==> src/rtl/pl1r_pkg.sv <==
// PL1R shared definitions: decoder states and the
// framing constants shared with the preamble catcher.
package pl1r_pkg;

  typedef enum logic [1:0] {
    IDLE,
    RECV,
    PARITY,
    DONE
  } pl1r_state_e;

  localparam int PL1R_MIN_HIGH   = 7;
  localparam int PL1R_DATA_W     = 8;
  localparam int PL1R_BIT_CYCLES = 4;

endpackage

==> src/rtl/pl1r_bit_timer.sv <==
// PL1R bit-window timer: cycle and bit counters that
// mark the sample point and the end of the last data bit.
module pl1r_bit_timer #(
  parameter int DATA_W     = 8,
  parameter int BIT_CYCLES = 4,
  parameter int SAMPLE_OFS = BIT_CYCLES / 2
) (
  input  logic i_clk,
  input  logic i_rst,
  input  logic i_clear,
  input  logic i_run,
  output logic o_sample_pt,
  output logic o_last_bit
);

  localparam int CW = $clog2(BIT_CYCLES);
  localparam int BW = $clog2(DATA_W + 1);

  localparam logic [CW-1:0] CYC_LAST = CW'(BIT_CYCLES - 1);
  localparam logic [CW-1:0] CYC_SMP  = CW'(SAMPLE_OFS);
  localparam logic [BW-1:0] BIT_MAX  = BW'(DATA_W);
  localparam logic [BW-1:0] BIT_LAST = BW'(DATA_W - 1);

  logic [CW-1:0] r_cyc_cnt;
  logic [BW-1:0] r_bit_cnt;
  logic          w_wrap;

  assign w_wrap = (r_cyc_cnt == CYC_LAST);

  always_ff @(posedge i_clk) begin
    if (i_rst || i_clear || !i_run) begin
      r_cyc_cnt <= '0;
      r_bit_cnt <= '0;
    end else if (w_wrap) begin
      r_cyc_cnt <= '0;
      if (r_bit_cnt != BIT_MAX)
        r_bit_cnt <= r_bit_cnt + BW'(1);
    end else begin
      r_cyc_cnt <= r_cyc_cnt + CW'(1);
    end
  end

  assign o_sample_pt = i_run && (r_cyc_cnt == CYC_SMP);
  assign o_last_bit  = i_run && w_wrap &&
                       (r_bit_cnt == BIT_LAST);

endmodule

==> src/rtl/pl1r_frame_decoder.sv <==
// PL1R frame decoder: receives the MSB-first serial word plus
// even parity that follows a preamble and strobes the result.
module pl1r_frame_decoder
  import pl1r_pkg::*;
#(
  parameter int DATA_W     = PL1R_DATA_W,
  parameter int BIT_CYCLES = PL1R_BIT_CYCLES,
  parameter int SAMPLE_OFS = BIT_CYCLES / 2
) (
  input  logic              clk,
  input  logic              rst,
  input  logic              DigIn,
  input  logic              PL1R_got,
  output logic [DATA_W-1:0] frame_data,
  output logic              frame_valid,
  output logic              parity_err,
  output logic              frame_abort,
  output logic              busy
);

  pl1r_state_e       r_state;
  logic              r_pl1r_q;
  logic              r_rst_q;
  logic [DATA_W-1:0] r_shift;
  logic              r_par;

  logic w_edge;
  logic w_run;
  logic w_sample;
  logic w_last;

  // r_rst_q masks a level that was already high across reset
  assign w_edge = PL1R_got && !r_pl1r_q && !r_rst_q;
  assign w_run  = (r_state == RECV) || (r_state == PARITY);

  pl1r_bit_timer #(
    .DATA_W     (DATA_W),
    .BIT_CYCLES (BIT_CYCLES),
    .SAMPLE_OFS (SAMPLE_OFS)
  ) u_timer (
    .i_clk       (clk),
    .i_rst       (rst),
    .i_clear     (w_edge),
    .i_run       (w_run),
    .o_sample_pt (w_sample),
    .o_last_bit  (w_last)
  );

  always_ff @(posedge clk) begin
    if (rst) begin
      r_state     <= IDLE;
      r_pl1r_q    <= 1'b0;
      r_rst_q     <= 1'b1;
      r_shift     <= '0;
      r_par       <= 1'b0;
      frame_data  <= '0;
      frame_valid <= 1'b0;
      parity_err  <= 1'b0;
      frame_abort <= 1'b0;
      busy        <= 1'b0;
    end else begin
      r_rst_q     <= 1'b0;
      r_pl1r_q    <= PL1R_got;
      frame_valid <= 1'b0;
      parity_err  <= 1'b0;
      frame_abort <= 1'b0;
      if (w_edge) begin
        r_state     <= RECV;
        r_shift     <= '0;
        r_par       <= 1'b0;
        busy        <= 1'b1;
        frame_abort <= w_run;
      end else begin
        unique case (r_state)
          IDLE: begin
            busy <= 1'b0;
          end
          RECV: begin
            if (w_sample) begin
              r_shift <= {r_shift[DATA_W-2:0], DigIn};
              r_par   <= r_par ^ DigIn;
            end
            if (w_last)
              r_state <= PARITY;
          end
          PARITY: begin
            if (w_sample) begin
              r_state <= DONE;
              busy    <= 1'b0;
              r_par   <= r_par ^ DigIn;
              if (r_par ^ DigIn) begin
                parity_err <= 1'b1;
              end else begin
                frame_valid <= 1'b1;
                frame_data  <= r_shift;
              end
            end
          end
          DONE: begin
            r_state <= IDLE;
          end
        endcase
      end
    end
  end

endmodule

==> config.mk <==
export PLATFORM = ihp-sg13g2
export DESIGN_NAME = pl1r_frame_decoder
export DESIGN_NICKNAME = d
export VERILOG_FILES = /design/src/rtl/pl1r_pkg.sv /design/src/rtl/pl1r_bit_timer.sv /design/src/rtl/pl1r_frame_decoder.sv
export SDC_FILE = /design/constraint.sdc
export NUM_CORES = 1
export LEC_CHECK = 0
export ABC_AREA = 1
export BUFFER_PORTS_ARGS = -buffer_cell sg13g2_buf_2
export CAP_MARGIN = 20
export CORE_AREA = 24 24 101 104
export DETAILED_ROUTE_END_ITERATION = 10
export DIE_AREA = 0 0 125 128
export PLACE_DENSITY = 0.74
export SLEW_MARGIN = 25
export SYNTH_ARGS = -nofsm -noshare
export SYNTH_HDL_FRONTEND = slang
export SYNTH_SLANG_ARGS = --single-unit
==> constraint.sdc <==
create_clock -name clk -period 1 [get_ports clk]
set_clock_uncertainty 0.05 [all_clocks]
set_input_delay 0 -clock clk [delete_from_list [all_inputs] [get_ports clk]]
set_output_delay 0 -clock clk [all_outputs]
set_load 0.02 [all_outputs]
# After elaboration in Yosys (flattened, before gate mapping)
# Cells that the tools add are included.
dict set report classes {
  add_sub_neg 2
  eq_ne 11
  n_mux 10
  bitwise 5
  n_reduce_logical 27
}
# op n
set ops {}
lappend ops {{2-bit == test (second input constant)} 4}
lappend ops {{2-bit AND reduction} 4}
lappend ops {{2-bit OR reduction} 4}
lappend ops {{1-bit two-way mux} 6}
lappend ops {{3-bit by 1-bit != test with 1-bit output (second input constant)} 2}
lappend ops {{2-bit one-hot mux with 3 select lines} 1}
lappend ops {{3-bit AND reduction} 2}
lappend ops {{3-bit nonzero test} 2}
lappend ops {{1-bit logical AND} 5}
lappend ops {{4-bit by 1-bit adder with 4-bit output (second input constant)} 1}
lappend ops {{4-bit by 3-bit == test with 1-bit output (second input constant)} 1}
lappend ops {{2-bit two-way mux} 2}
lappend ops {{2-bit by 1-bit != test with 1-bit output (second input constant)} 2}
lappend ops {{4-bit != test (second input constant)} 1}
lappend ops {{1-bit NOT} 4}
lappend ops {{4-bit AND reduction} 1}
lappend ops {{4-bit nonzero test} 1}
lappend ops {{4-bit OR reduction} 1}
lappend ops {{1-bit logical NOT} 3}
lappend ops {{1-bit logical OR} 3}
lappend ops {{2-bit by 1-bit adder with 2-bit output (second input constant)} 1}
lappend ops {{2-bit by 1-bit == test with 1-bit output (second input constant)} 1}
lappend ops {{2-bit logical NOT} 1}
lappend ops {{1-bit one-hot mux with 2 select lines} 1}
lappend ops {{1-bit bitwise XOR} 1}
dict set report totals {
  register_bits 31
  input_bits 4
}

# Logic depth before layout (Yosys ltp)
# Gate-level depths: netlist of run 1.
dict set report depth {
  depth_word 7
  mapped_depth 7
  depth_no_buf 7
}

# Cells and area by module
# From an unflattened synthesis of run 1, not the netlist that was laid out.
dict set report hier_totals {
  hier_cells 163
  hier_area_um2 2623.6
}
# module instances cells_each area_each_um2 seq_area_each_um2
set by_module_without_submodules {}
lappend by_module_without_submodules {pl1r_frame_decoder 1 125 2035.8 1224.7}
lappend by_module_without_submodules {pl1r_bit_timer 1 38 587.9 293.9}

# Least setup slack after synthesis of run 1
# OpenSTA, ideal clock, no wires.
dict set report synth_path {
  path_type {register to register}
  from {register r_state[0]}
  to {register r_shift[1]}
  arrival_ps 701
  slack_ps 126
  stages_incl_launch_ff 7
  n_path_buf 1
  period_less_slack_ps 874
  path_cell_list {dfrbpq_1 > inv_1 > nor2_1 > nand2_2 > buf_8 > o21ai_1 > a21oi_1}
}
dict set report synth_via {
  elab_chain_cells 4
  word_cells_on_any_way 5
  classes_between {2 x eq/ne; 3 x reduce/logical}
}
# item line
set synth_rtl {}
lappend synth_rtl {{start: declaration} pl1r_frame_decoder.sv:21} ;# pl1r_state_e r_state;
lappend synth_rtl {{start signal: assignment} pl1r_frame_decoder.sv:51} ;# r_state <= IDLE;
lappend synth_rtl {{start signal: assignment} pl1r_frame_decoder.sv:68} ;# r_state <= RECV;
lappend synth_rtl {{start signal: assignment} pl1r_frame_decoder.sv:84} ;# r_state <= PARITY;
lappend synth_rtl {{2-bit by 1-bit == test with 1-bit output / 2-bit == test (equally long branches)} {pl1r_frame_decoder.sv:34, pl1r_frame_decoder.sv:74}}
lappend synth_rtl {{1-bit logical OR} pl1r_frame_decoder.sv:34} ;# assign w_run = (r_state == RECV) || (r_state == PARITY);
lappend synth_rtl {{1-bit logical AND} pl1r_bit_timer.sv:43} ;# assign o_sample_pt = i_run && (r_cyc_cnt == CYC_SMP);
lappend synth_rtl {{2-bit AND reduction (no line) (*)} n/a}
lappend synth_rtl {{end signal: assignment} pl1r_frame_decoder.sv:80} ;# r_shift <= {r_shift[DATA_W-2:0], DigIn};
lappend synth_rtl {{end: declaration} pl1r_frame_decoder.sv:24} ;# logic [DATA_W-1:0] r_shift;
# Every way passes the cells marked *; elsewhere a longest branch is shown, timed or not.
# A chain may end at the register's enable or synchronous reset.

# Worst setup path in the final report of run 1
dict set report layout_path {
  from {register u_timer.r_cyc_cnt[1]}
  to {register frame_data[3]}
}
dict set report layout_via {
  elab_chain_cells 3
}
# item line
set layout_rtl {}
lappend layout_rtl {{start: declaration} pl1r_bit_timer.sv:24} ;# logic [CW-1:0] r_cyc_cnt;
lappend layout_rtl {{start signal: assignment} pl1r_bit_timer.sv:39} ;# r_cyc_cnt <= r_cyc_cnt + CW'(1);
lappend layout_rtl {{2-bit == test} pl1r_bit_timer.sv:43}
lappend layout_rtl {{1-bit logical AND} pl1r_bit_timer.sv:43}
lappend layout_rtl {{4-bit AND reduction (no line)} n/a}
lappend layout_rtl {{end signal: assignment} pl1r_frame_decoder.sv:95} ;# frame_data <= r_shift;
lappend layout_rtl {{end: declaration} pl1r_frame_decoder.sv:14} ;# output logic [DATA_W-1:0] frame_data,
# Every way passes these cells.

==> out/metrics.cfg, run 1 <==
[run_status]
outcome=complete, no violations

[global_routing]
antenna_found_initial=0
overflow=0
grt_pass1_wl_mm=6.048
grt_max_degree=9
grtUsageTotal=0.03598
grt_pass1_vias=1088

[sta]
slew_viol_final=0
rsz0062_at_grt=true
maxSlewHeadroom=0.9256
fmax_mhz=1055
period_needed_ns=0.9480
layout_setup_ws_ns=0.05204
period_share=0.9480
setup_viol=0
drv_fanout=0
tightest_slew_ns=0.1865
hold_viol=0

[floorplanning]
die-area_um2=16000
ios=16
fp.dieW_um=125
tap_cells=0
core-area_um2=5806
initial_core_util=0.4413
die_y_um=128
rows=20

[setup_path]
startpoint_type=register
crit_fanout=8
worstSetupPathType=reg2reg
worstPathArrival_ns=1.00
path_buf_inv=2
end_kind=register
worstPathRequired_ns=1.05
crit_family=simple AND/OR/NAND/NOR gates
crit_chain=inv_4, nor2_2, nand2_2, inv_4, nand2_2, nand2b_1, nor2b_2
cp_slowest_cell=dfrbpq_2
slowest_delay_ns=0.20

[power_and_ir_drop]
seqPwrFrac=0.712
internal-power_mw=2.047
p_comb_frac=0.033
power_density_nw_per_um2=737.8
irDropWorstVdd_mv=8.585
switching_power_uw=329.3
p_leak_nw=172.5
clockPowerShare=0.255
switching_share=0.1386

[detailed_routing]
dr.pass1.iters=4
top_layer=Metal5
wl_mm=3.750
avgViaCountPerCell=4.738
routedWlPerCell_um=16.38
metal3_length_mm=1.780
ant_nets=0
vias=1085
metal4_length_um=30
wl_metal2_mm=1.932
drc=0
initialDrtViolationCount=29

[synthesis]
seq_area_frac_synth=0.5928
synth_ff_type=dfrbpq_1
yosys.cell_types.count=21
syn_inst=156
syn_avg_cell_area_um2=16.42
synthTopCellsByCount=dfrbpq_1, inv_1, nand2_1, nor2_1, a21oi_1
synth_area_leaders=dfrbpq_1, a21oi_1, nand2_1
yosys_warnings=1
mappedNetlistArea_um2=2562
yosysMostFrequentCell=dfrbpq_1
ys_ff_latch=31
synth_area_leader_cell=dfrbpq_1
synth_top_cell_area_share=0.5928

[clock_network]
numCtsBuffers=9
clk_pin_slew_ns=0.04
clock_path_buffers=2
insertion_delay_ns=0.22
clock_sinks=31
root_buffer=buf_4
cts_tree=done
h-tree-depth=3

[layout]
drive_above_1_share=0.1834
instances_no_fill=229
fin_area_um2=3221
layout.nets=234
post-route-util=0.5547
area.growth.synth_to_final_pct=25.71
diodes=0

[placed_design]
dp_cells=205
place_area_um2=2938
pre_cts_ws_ns=0.01396
port-buffer-count=15
hpwl_mm=2.845
gp_congestion=0.4864

[worst_hold_path]
hp-class=in2reg

[job]
cap_violations=0

==> per-layer routing <==
layer	up-vias	GRT usage
Metal5	-	0
Metal1	634	-
Metal4	2	0
Metal2	439	0.08698
Metal3	10	0.06027
==> final cells by class <==
cell class              count  area, um2
clock buffers               9      130.6
clock inverters             1      5.443
multi-input cells          98      872.7
fillers                   335       2586
repair buffers             35      321.1
inverters                  24      143.3
flip-flops and latches     31       1522
tie cells                  31      225.0
==> cells by family (layout without fill, tap and decap cells) <==
group | after synthesis | in the layout | share of synthesized area
simple gates | 72 | 72 | 0.2408
flops | 31 | 31 | 0.5928
buf+inv | 26 | 69 | 0.06728
compound gates | 24 | 24 | 0.08499
xor+xnor | 2 | 2 | 0.01133
other cells | 1 | 31 | 0.002833
==> power by group through the flow <==
stage / Clock [mW] / Combinational [mW] / Sequential, mW
final: 0.606 / 0.0788 / 1.69
after floorplan: 0 / 0.0456 / 1.71
after CTS: 0.626 / 0.0714 / 1.69
after global routing: 0.673 / 0.0903 / 1.69
after detailed placement: 0 / 0.0645 / 1.71
after global placement: 0 / 0.0637 / 1.71
==> path summary, 6_finish.rpt <==
check / startpoint / to / slack, ns / cells past startpoint
worst max-delay path: u_timer.r_cyc_cnt[1] / frame_data[3] / 0.05 / 7
worst min-delay path: PL1R_got / frame_abort / 0.02 / 5
worst max register to register: u_timer.r_cyc_cnt[1] / frame_data[3] / 0.05 / 7
worst min register to register: u_timer.r_cyc_cnt[0] / u_timer.r_cyc_cnt[0] / 0.23 / 1
==> cells in the final DEF (no fill, tap or decap), types with 2 or more instances in the layout <==
cell type      count
tiehi             31
dfrbpq_1          29
inv_1             22
buf_2             18
nand2_1           16
nor2_1            16
a21oi_1           15
buf_1             13
nand3_1           10
buf_4             10
o21ai_1            9
nand2b_1           7
nor3_1             6
nor2b_1            6
nor2_2             3
nand2_2            3
dlygate4sd3_1      3
inv_4              2
nor4_1             2
dfrbpq_2           2
==> sequential cells by signal (all words and copies together) (netlist names) <==
name / count
r_pl1r_q: 1
u_timer.r_bit_cnt: 4
frame_abort: 1
r_state: 2
parity_err: 1
frame_data: 8
u_timer.r_cyc_cnt: 2
r_rst_q: 1
r_shift: 8
r_par: 1
frame_valid: 1
busy: 1
==> per-stage QoR <==
stage / hold slack, ns / power [mW] / setup TNS (ns)
after floorplan: -0.01777 / 1.754 / 0
after global placement: 0.1288 / 1.771 / 0
after detailed placement: 0.1302 / 1.773 / 0
after CTS: 0.01410 / 2.387 / 0
after global routing: 0.04388 / 2.454 / -0.02257
final: 0.02295 / 2.376 / 0
==> tightest hold or removal path, stage by stage <==
cell	delay [ns]
buf_2	0.06
inv_1	0.05
nor3_2	0.06
inv_1	0.05
nor3_1	0.04
==> timing repair <==
item	4_1_cts	5_1_grt
endpoints found under the setup margin	0	19
endpoints found under the hold margin	5	0
hold buffers	3	0
resized for setup	0	6
setup buffers	0	11
Note: power is estimated with default switching activity, not from simulation.
==> run 2, diff against run 1 <==
MAX_ROUTING_LAYER = Metal4   (was unset)
==> run 2 against run 1 <==
Compared with the run above: critical path type unchanged; total power about the same; sequential cell count unchanged; first-iteration DRC count is 3.4% higher.
==> out/metrics.cfg, run 2 (synthesized netlist as in run 1, its figures left out) <==
[run_status]
outcome=complete, no violations

[detailed_routing]
metal3_length_mm=1.778
dr.pass1.iters=4
avgViaCountPerCell=4.747
routedWlPerCell_um=16.32
drc=0
metal4_length_um=49
vias=1087
ant_nets=0
wl_metal2_mm=1.910
initialDrtViolationCount=30
wl_mm=3.737

[floorplanning]
fp.dieW_um=125
core-area_um2=5806
die_y_um=128
tap_cells=0
ios=16
initial_core_util=0.4413
rows=20
die-area_um2=16000

[global_routing]
grtUsageTotal=0.05024
antenna_found_initial=0
grt_pass1_vias=1096
overflow=0
grt_max_degree=9
grt_pass1_wl_mm=6.055

[sta]
drv_fanout=0
tightest_slew_ns=0.2008
hold-worst-slack_ns=0.02690
fmax_mhz=1062
rsz0062_at_grt=true
slew_viol_final=0
period_needed_ns=0.9414
fin_setup_tns_ns=0
maxSlewHeadroom=0.9199
hold_viol=0
period_share=0.9414
setup_viol=0

[power_and_ir_drop]
irDropWorstVdd_mv=8.585
power_density_nw_per_um2=737.2
switching_power_uw=327.4
p_leak_nw=172.5
seqPwrFrac=0.712
internal-power_mw=2.047
clockPowerShare=0.254
power_mw=2.374
switching_share=0.1379
p_comb_frac=0.033

[setup_path]
reg2reg_from=u_timer.r_cyc_cnt[1]
setup.worst_path.end=frame_data[3]
r2r_end=frame_data[3]
rrSetupSlack_ns=0.06
startpoint_type=register
worstPathRequired_ns=1.05
r2r.worst_path.cells=7
crit_fanout=8
worstSetupStartpoint=u_timer.r_cyc_cnt[1]
worstSetupPathType=reg2reg
worstPathArrival_ns=0.99
end_kind=register

[clock_network]
cts_tree=done
h-tree-depth=3
insertion_delay_ns=0.22
clock_sinks=31
clock_path_buffers=2
clk_pin_slew_ns=0.04
root_buffer=buf_4
numCtsBuffers=9

[layout]
final_cell_mix=tiehi, dfrbpq_1, inv_1, buf_2
layout_commonest_cell=tiehi
fin_area_um2=3221
layout.nets=234
diodes=0
final.fill_count=335
post-route-util=0.5547
area.growth.synth_to_final_pct=25.71
reg.largest.list=frame_data (8), r_shift (8), u_timer.r_bit_cnt (4)
drive_above_1_share=0.1834

[placed_design]
gp_congestion=0.5983
place_area_um2=2938
port-buffer-count=15
hpwl_mm=2.845

[worst_hold_path]
holdCritStartpoint=PL1R_got
hp-class=in2reg

[job]
cap_violations=0

-- run 2: cell counts in the layout (fill, tap and decap cells not counted) --
No cell type changed its count.
-- run 2: timing repair --
action / CTS / global route
gates resized for setup: 0 / 6
hold buffers: 3 / 0
endpoints found under the hold margin: 5 / 0
endpoints found under the setup margin: 0 / 19
setup buffers: 0 / 11
-- run 2: per-layer routing --
layer   global-route usage  share of wire  vias up
Metal5                   -              0        -
Metal4                   0          0.013        0
Metal3             0.05983           0.48        6
Metal2             0.08758           0.51      444
Metal1                   -              -      637
-- run 2: critical path, stage by stage (launching register included) --
cell and delay (ns):
dfrbpq_2 0.20, inv_4 0.03, nor2_2 0.09, nand2_2 0.11, inv_4 0.05, nand2_2 0.11, nand2b_1 0.08, nor2b_2 0.11
-- run 2: cell type report --
class / instances / area, um2 / area share
Sequential cell: 31 / 1522 / 0.4727
Multi-Input combinational cell: 98 / 872.7 / 0.2710
Timing Repair Buffer: 35 / 321.1 / 0.09972
Tie cell: 31 / 225.0 / 0.06986
Inverter: 24 / 143.3 / 0.04451
Clock buffer: 9 / 130.6 / 0.04056
Clock inverter: 1 / 5.443 / 0.001690
-- run 2: worst min path at each step --
stage / endpoint / slack [ns] / depth (start not counted)
floorplan: r_rst_q / -0.02 / 0
global placement: r_pl1r_q / 0.13 / 3
detailed placement: r_pl1r_q / 0.13 / 3
CTS: frame_abort / 0.01 / 5
global route: frame_abort / 0.05 / 5
finish: frame_abort / 0.03 / 5
-- run 2: through the flow --
stage	instances	worst slack, ns
6_report	229	0.05865
5_1_grt	229	-0.01635
4_1_cts	218	0.0006243
3_5_place_dp	205	0.01396
3_3_place_gp	205	0.07843
2_1_floorplan	186	0.1262
-- run 2: power groups by stage --
stage | Clock (mW) | Combinational [mW] | Sequential (mW)
floorplan | 0 | 0.0456 | 1.71
global placement | 0 | 0.0637 | 1.71
detailed placement | 0 | 0.0645 | 1.71
CTS | 0.626 | 0.0714 | 1.69
global route | 0.673 | 0.0903 | 1.69
finish | 0.604 | 0.0792 | 1.69
